[src/rtl/mem_arbiter.sv]
// Round-robin arbiter and sequencer sharing the unified instruction/data memory
// between the CPU port and the DMA/boot-loader port; one transaction per LATENCY+3 cycles.
module mem_arbiter #(
  parameter int ADDR_W  = 32,
  parameter int DATA_W  = 32,
  parameter int LATENCY = 1
) (
  input  logic              clk,
  input  logic              reset,
  input  logic              cpu_req,
  input  logic              cpu_we,
  input  logic [ADDR_W-1:0] cpu_addr,
  input  logic [DATA_W-1:0] cpu_wdata,
  output logic              cpu_ack,
  output logic [DATA_W-1:0] cpu_rdata,
  input  logic              dma_req,
  input  logic              dma_we,
  input  logic [ADDR_W-1:0] dma_addr,
  input  logic [DATA_W-1:0] dma_wdata,
  output logic              dma_ack,
  output logic [DATA_W-1:0] dma_rdata,
  output logic              mem_en,
  output logic              mem_we,
  output logic [ADDR_W-1:0] mem_addr,
  output logic [DATA_W-1:0] mem_wdata,
  input  logic [DATA_W-1:0] mem_rdata,
  output logic              busy,
  output logic              grant
);

  localparam int CNT_W = $clog2(LATENCY + 1);

  typedef enum logic [1:0] {IDLE, ISSUE, WAIT, DONE} state_t;

  state_t           state;
  logic [CNT_W-1:0] cnt;
  logic             last_dma;
  logic             pick_dma;

  // last_dma resets to DMA so the CPU wins the first tie, while grant itself resets to 0.
  assign pick_dma = dma_req && (!cpu_req || !last_dma);
  assign busy     = (state != IDLE);

  // NOTE: every register below is updated with <= so all of them see pre-edge values.
  always_ff @(posedge clk or posedge reset) begin
    if (reset) begin
      state     <= IDLE;
      cnt       <= '0;
      last_dma  <= 1'b1;
      grant     <= 1'b0;
      mem_en    <= 1'b0;
      mem_we    <= 1'b0;
      mem_addr  <= '0;
      mem_wdata <= '0;
      cpu_ack   <= 1'b0;
      dma_ack   <= 1'b0;
      cpu_rdata <= '0;
      dma_rdata <= '0;
    end else begin
      case (state)
        IDLE: begin
          if (cpu_req || dma_req) begin
            grant     <= pick_dma;
            last_dma  <= pick_dma;
            mem_we    <= pick_dma ? dma_we    : cpu_we;
            mem_addr  <= pick_dma ? dma_addr  : cpu_addr;
            mem_wdata <= pick_dma ? dma_wdata : cpu_wdata;
            mem_en    <= 1'b1;
            state     <= ISSUE;
          end
        end
        ISSUE: begin
          mem_en <= 1'b0;
          cnt    <= CNT_W'(LATENCY);
          state  <= WAIT;
        end
        WAIT: begin
          cnt <= cnt - CNT_W'(1);
          // Read data is valid exactly LATENCY cycles after the strobe, i.e. when cnt reaches 1.
          if (cnt == CNT_W'(1)) begin
            if (!mem_we) begin
              if (grant) dma_rdata <= mem_rdata;
              else       cpu_rdata <= mem_rdata;
            end
            if (grant) dma_ack <= 1'b1;
            else       cpu_ack <= 1'b1;
            state <= DONE;
          end
        end
        DONE: begin
          cpu_ack <= 1'b0;
          dma_ack <= 1'b0;
          state   <= IDLE;
        end
        default: state <= IDLE;
      endcase
    end
  end

endmodule

[config.mk]
export PLATFORM = asap7
export DESIGN_NAME = mem_arbiter
export DESIGN_NICKNAME = d
export VERILOG_FILES = /design/src/rtl/mem_arbiter.sv
export SDC_FILE = /design/constraint.sdc
export NUM_CORES = 1
export LEC_CHECK = 0
export BUFFER_PORTS_ARGS = -buffer_cell BUFx4_ASAP7_75t_R
export CAP_MARGIN = 20
export CORE_ASPECT_RATIO = 1.5
export CORE_MARGIN = 1
export CORE_UTILIZATION = 50
export CORNER = BC
export DETAILED_ROUTE_END_ITERATION = 16
export PLACE_DENSITY = 0.85
export SYNTH_ARGS = -nofsm -noshare
export SYNTH_HDL_FRONTEND = slang
export SYNTH_SLANG_ARGS = --single-unit
[constraint.sdc]
# times in ps, capacitances in fF
create_clock -name clk -period 510 [get_ports clk]
set_clock_uncertainty 20 [all_clocks]
set_input_delay 51 -clock clk [delete_from_list [all_inputs] [get_ports clk]]
set_output_delay 51 -clock clk [all_outputs]
set_load 2 [all_outputs]
==> results of run 1 <==
## cell usage after synthesis, drive strengths merged
cell type / number
NOR2: 1
NAND2: 68
OR4: 2
OA21: 68
DFFASRHQN: 137
OA22: 66
AND2: 65
AOI22: 1
AO32: 2
INV: 140
OA211: 1
TIEHI: 1
XOR2: 1
BUF: 44
OR3: 1
AO21: 68
## state kept, by name, summed over array words and instances, names as in the netlist, 2 cells and up
name / count
mem_addr: 32
dma_rdata: 32
mem_wdata: 32
state: 2
cpu_rdata: 32
## final cells by class
type	count	area (µm²)	area share, %
clock buffer	22	4.36	3.00
clock inverter	10	1.15	0.792
inverter	140	6.15	4.23
multi-input combinational	344	35.3	24.3
sequential	137	51.9	35.7
tap	126	3.67	2.53
tie	137	5.99	4.12
timing repair buffer	379	36.9	25.4
## logic make-up after synthesis
family                    Yosys count
other                               1
and+or+nand+nor                   137
xor gates and xnor gates            1
DFF                               137
buffers and inverters             184
AOI/OAI and AO/OA                 206
## metrics by stage
stage / total power, µW / utilization [%] / instance area (µm²) / setup slack, ps
6_report: 2640 / 75.4 / 145 / 211
5_1_grt: 2710 / 75.4 / 145 / 200
4_1_cts: 2630 / 74.9 / 144 / 220
3_5_place_dp: 2200 / 69.7 / 134 / 221
3_3_place_gp: 2180 / 69.4 / 134 / 221
2_1_floorplan: 1720 / - / 103 / 82.7
## path summary, 6_finish.rpt
path	end
max	cpu_rdata[21]
min	mem_wdata[3]
max reg2reg	cpu_rdata[21]
min reg2reg	dma_ack
max in group asynchronous	mem_wdata[11]
min in group asynchronous	mem_addr[10]
## power by group through the flow
stage	combinational [µW]	clock [µW]	sequential [µW]
after floorplan	862	0	859
after global placement	1310	0	874
after detailed placement	1320	0	873
after CTS	1330	432	867
after global routing	1390	444	878
final	1340	428	867
## metal layers
layer,GRT usage (%),vias up
M7,0,-
M2,25.6,4194
M3,23.7,639
M6,0,0
M1,-,2950
M5,6.10,0
M4,4.72,174
## worst reg2reg max path: cells and delay by family, from the launching register on
kind               cells  stage delay, ps
and+or+nand+nor        3             175
AOI/OAI and AO/OA      1              20
DFF                    1              70
==> key figures, run 1 <==
Clocking
  – H-tree Lvls: 4
  – Hold_buf cts: 62
  – Setup Buffers After CTS: 0
  – Post-cts repair resize count: 0
  – Clock latency on the worst-skew pair: 62 ps
  – TritonCTS clock tree: done
  – CTS Sinks: 137
  – CTS Buf Count: 17
  – Clock tree buffer depth: 2
  – Reg clk slew, reported paths: 12 ps
  – Root Buffer: BUFx4

Setup path
  – FF-to-FF path depth: 4
  – Cell family with most CP delay: simple AND/OR/NAND/NOR gates
  – Crit-path slowest cell: OR4x2
  – CP endpoint kind: flop
  – CP max stage delay: 103 ps
  – CP Depth: 4
  – CP bufs+invs: 0
  – Critical path type: flop to flop
  – Worst r2r src: state[0]
  – Req. time, crit path: 537 ps
  – CP Launch Point: state[0]
  – Crit-path max FO: 64
  – Cell mode on critical path: NAND2x1
  – CP Cell Sequence: NAND2x1 -> OR4x2 -> NAND2x1 -> OA21x2
  – Crit path DAT: 327 ps
  – Reg2Reg Setup Slack: 211 ps
  – Startpoint types: flop

Hold path
  – Hold Path Depth: 3
  – Hold Crit Class: primary input to flop
  – HP Start: cpu_wdata[3]

Run status
  – Status: finished, final reports clean

Placement
  – Dpl cells: 1187
  – Gpl congestion: 0.574
  – PortBufs: 299
  – DP HPWL: 1.79 mm

Logic synthesis
  – Synth area leader: DFFASRHQNx1
  – Simple-gate share of the synthesized area: 12.4%
  – Synth warn: 1
  – Seq/Total Area, Yosys: 53.3%
  – Syn Std Cell Area: 97.4 µm²
  – Adder-cell share of the synthesized area: 0%
  – Yosys top cell area share: 53.3%
  – Main area contributors after synthesis: DFFASRHQNx1 (53%), OA22x2 (9.9%), OA21x2 (7.1%)
  – Yosys cell types: 21
  – Post-Syn Instances: 666
  – Main combinational cell family by area after synthesis: compound AO/OA/AOI/OAI gates
  – Post-synthesis xor/xnor area fraction: 0.165%
  – FF+latch count, synth: 137
  – Mapped Avg Cell Area: 0.146 µm²
  – Post-synthesis compound-gate area fraction: 23.6%

Layout
  – Area grow syn2layout: 49.4%
  – # diodes: 0
  – Most frequent cells in the layout: BUFx4 (300), INVx1 (139), DFFASRHQNx1 (137), TIEHIx1 (137), BUFx2 (76)
  – Finished Layout Cells: 1295
  – Share of cells above drive strength 1: 52.8%
  – Filler Cell Count: 946
  – Final #Nets: 1322
  – Most common cell after layout, fill and taps aside: BUFx4

Pwr
  – Pwr dens: 18100 nW/µm²
  – Reg power frac: 32.9%
  – Clock power frac: 16.2%
  – Leak: 0.0755 µW
  – Int Pwr: 1790 µW
  – Net Sw Power: 848 µW
  – Maximum vdd drop: 6.05 mV
  – Switching share of power: 32.2%
  – Combinational Power Share: 50.9%

Drt
  – Routed M2 length: 819 µm
  – Uppermost layer routed: M5
  – Vias/cell: 6.14
  – 1st-pass router iterations: 4
  – Vias post-DR: 7957
  – Initial DRC count: 181
  – Drt total wl: 2.53 mm
  – Number of remaining DRC errors: 0
  – M3 routed WL: 1.20 mm
  – Wire length on M4: 315 µm
  – WL/cell: 1.95 µm
  – Routed Antenna Nets: 0

Floorplan
  – Ports: 300
  – FP Rows: 63
  – Full die area: 256 µm²
  – Core area: 193 µm²
  – Initial Util: 50.5%
  – Die Y: 19.1 µm
  – Horiz. Die Dim: 13.4 µm

Timing
  – RSZ-0062 raised after global routing: no
  – Relative slew slack: 29.4%
  – Tmin final: 299 ps
  – Max Slew Vio Count: 0
  – Sum of negative setup slack: 0 ps
  – Fmax: 3340 MHz
  – Final period utilization: 58.7%
  – Least-Margin Pin Slew: 226 ps
  – Fin Hold WS: 2.41 ps
  – Setup violators final: 0
  – Final Hold Fails: 0

Global route
  – Vias in the first global route: 7622
  – Total gr overflow: 0
  – Largest net degree at the start of global routing: 69
  – GRT Total Usage: 12.1%
  – First-pass GRT wire length: 3.91 mm

Run
  – Max Cap Violations: 0
Power figures use the tool's default switching activity.
==> run 2, diff against run 1 <==
--- a/config.mk
+++ b/config.mk
@@ -9,10 +9,10 @@
 export CAP_MARGIN = 20
 export CORE_ASPECT_RATIO = 1.5
 export CORE_MARGIN = 1
-export CORE_UTILIZATION = 50
+export CORE_UTILIZATION = 46
 export CORNER = BC
 export DETAILED_ROUTE_END_ITERATION = 16
-export PLACE_DENSITY = 0.85
+export PLACE_DENSITY = 0.82
 export SYNTH_ARGS = -nofsm -noshare
 export SYNTH_HDL_FRONTEND = slang
 export SYNTH_SLANG_ARGS = --single-unit
==> constraint.sdc (replaced) <==
# times in ps, capacitances in fF
create_clock -name clk -period 270 [get_ports clk]
set_clock_uncertainty 20 [all_clocks]
set_input_delay 27 -clock clk [delete_from_list [all_inputs] [get_ports clk]]
set_output_delay 27 -clock clk [all_outputs]
set_load 2 [all_outputs]
==> run 2 against run 1 <==
  * Hold slack got worse by 0.24 ps
  * Maximum frequency up 20%
  * Sequential power up 90%
  * Non-clock buffer count increased by 363
  * Largest cell class is now buffers
==> key figures, run 2 (synthesis gave the netlist of run 1 again) <==
Setup path
  – CP Cell Sequence: BUFx3 -> NAND2x2 -> AO21x2 -> BUFx6f -> AO21x1 -> OA22x2 -> BUFx2
  – Crit-path max FO: 22 (-66%)
  – FF-to-FF path depth: 7 (+3)
  – Crit-path slowest cell: DFFASRHQNx1
  – Reg2reg end: mem_wdata[18]
  – Req. time, crit path: 298 ps (-240 ps)
  – Startpoint types: flop
  – Critical path type: flop to flop
  – Reg2Reg Setup Slack: 21 ps (-190 ps)
  – CP endpoint kind: flop
  – CP max stage delay: 59 ps (-44 ps)
  – Crit path DAT: 277 ps (-50 ps)
  – Worst r2r src: state[1]

Pwr
  – Switching share of power: 33.3% (+1.1 points)
  – Int Pwr: 3700 µW (+110%)
  – Clock power frac: 14.4% (-1.8 points)
  – Combinational Power Share: 55.9% (+5.0 points)
  – Pwr dens: 32200 nW/µm² (+78%)
  – Leak: 0.0929 µW (+23%)
  – Maximum vdd drop: 8.71 mV (+44%)
  – Net Sw Power: 1850 µW (+120%)
  – Reg power frac: 29.7% (-3.2 points)

Drt
  – Drt total wl: 3.55 mm (+41%)
  – Routed M2 length: 995 µm (+21%)
  – WL/cell: 2.14 µm (+9.5%)
  – Routed Antenna Nets: 0 (unchanged)
  – M3 routed WL: 1.86 mm (+55%)
  – Wire length on M4: 478 µm (+52%)
  – Vias/cell: 6.16 (+0.24%)
  – Initial DRC count: 269 (+49%)
  – Number of remaining DRC errors: 0 (unchanged)
  – 1st-pass router iterations: 4 (unchanged)
  – Vias post-DR: 10200 (+29%)

Hold path
  – HP Start: cpu_addr[11]
  – Hold Path Depth: 5 (+2)
  – Hold Crit Endpoint: mem_addr[11]
  – Hold Crit Class: primary input to flop

Floorplan
  – Core area: 208 µm² (+7.6%)
  – Ports: 300 (unchanged)
  – Horiz. Die Dim: 13.9 µm (+3.6%)
  – Die Y: 19.8 µm (+3.8%)
  – Initial Util: 46.9% (-3.6 points)
  – Full die area: 275 µm² (+7.6%)
  – FP Rows: 65 (+3.2%)

Clocking
  – H-tree Lvls: 4 (unchanged)
  – TritonCTS clock tree: done
  – Root Buffer: BUFx4
  – Setup Buffers After CTS: 0 (unchanged)
  – Post-cts repair resize count: 0 (unchanged)
  – Reg clk slew, reported paths: 12 ps (about the same)
  – CTS Sinks: 137 (unchanged)
  – CTS Buf Count: 17 (unchanged)
  – Clock latency on the worst-skew pair: 62 ps (about the same)
  – Clock tree buffer depth: 2 (unchanged)

Timing
  – Tmin final: 249 ps (-50.0 ps)
  – Fmax: 4010 MHz (+20%)
  – Final period utilization: 92.3% (+34 points)
  – Max Slew Vio Count: 0 (unchanged)
  – Relative slew slack: 63.3% (+34 points)
  – Sum of negative setup slack: 0 ps (unchanged)
  – Setup violators final: 0 (unchanged)
  – Fin Hold WS: 2.18 ps (-0.238 ps)
  – RSZ-0062 raised after global routing: no
  – Final Hold Fails: 0 (unchanged)
  – Least-Margin Pin Slew: 117 ps (-109 ps)

Global route
  – Vias in the first global route: 8891 (+17%)
  – Total gr overflow: 0 (unchanged)
  – GR Layer Usage M2: 25.5% (-0.098 points)
  – Grt M3 use: 28.3% (+4.6 points)
  – GR Util M4: 5.37% (+0.65 points)
  – Largest net degree at the start of global routing: 66 (-4.3%)
  – First-pass GRT wire length: 4.57 mm (+17%)
  – GRT Total Usage: 13.2% (+1.1 points)
  – Grt peak-use layer: M3

Layout
  – # diodes: 0 (unchanged)
  – Most frequent cells in the layout: BUFx2 (422), BUFx4 (300), INVx1 (139), DFFASRHQNx1 (137), TIEHIx1 (137)
  – Filler Cell Count: 684 (-28%)
  – Area grow syn2layout: 76.8%
  – Final #Nets: 1685 (+27%)
  – Share of cells above drive strength 1: 64.0% (+11 points)
  – Most common cell after layout, fill and taps aside: BUFx2

Run status
  – Status: finished, final reports clean

Placement
  – DP HPWL: 1.96 mm (+9.8%)
  – Gpl congestion: 0.603 (+5.0%)
  – PortBufs: 299 (unchanged)

Run
  – Max Cap Violations: 0 (unchanged)
## run 2: timing repair
item	in CTS	in global routing
hold buffers	249	173
setup endpoints to repair	0	0
hold endpoints to repair	165	67
## run 2: worst max-delay path: cells and delay by family, from the launching register on
kind                   cells  cell delay [ps]
AO/OA/AOI/OAI              3               71
buffers and inverters      3               66
flip-flops                 1               59
AND/OR/NAND/NOR            1               11
## run 2: worst max-delay path by stage
stage | slack [ps] | depth (start not counted) | start | endpoint
floorplan | 42 | 1 | reset | last_dma
global placement | 49 | 6 | state[1] | mem_wdata[20]
detailed placement | 45 | 6 | state[1] | mem_wdata[18]
CTS | 30 | 7 | state[1] | mem_wdata[18]
global route | 16 | 7 | state[1] | mem_wdata[18]
finish | 21 | 7 | state[1] | mem_wdata[18]
## run 2: final cells by class
type | count | area, µm² | area share [%]
Timing Repair Buffer | 742 | 63.6 | 37.0
Sequential cell | 137 | 51.9 | 30.2
Multi-Input combinational cell | 344 | 35.3 | 20.5
Inverter | 140 | 6.15 | 3.57
Tie cell | 137 | 5.99 | 3.48
Clock buffer | 20 | 4.07 | 2.36
Tap cell | 130 | 3.79 | 2.20
Clock inverter | 12 | 1.27 | 0.737
## run 2: through the flow
stage	instances	total power, µW	setup slack (ps)	cell area (µm²)	utilization (%)
5_1_grt	1662	5680	16.1	172	82.9
3_5_place_dp	1208	4150	44.8	136	65.5
4_1_cts	1489	5250	29.9	160	76.9
3_3_place_gp	1208	4120	48.7	136	65.5
2_1_floorplan	802	3240	42.2	103	-
6_report	1662	5540	20.7	172	82.9
## run 2: layer usage
metal / vias up / part of all wire, %
M1: 3676 / -
M2: 5277 / 28
M3: 1070 / 52
M4: 210 / 13
M5: 4 / 6.1
M6: 0 / 0
M7: - / 0
## run 2: power groups by stage
stage	clock network (µW)	registers [µW]	logic, µW
floorplan	0	1610	1630
global placement	0	1630	2490
detailed placement	0	1640	2510
CTS	798	1630	2820
global route	824	1660	3200
finish	798	1650	3100
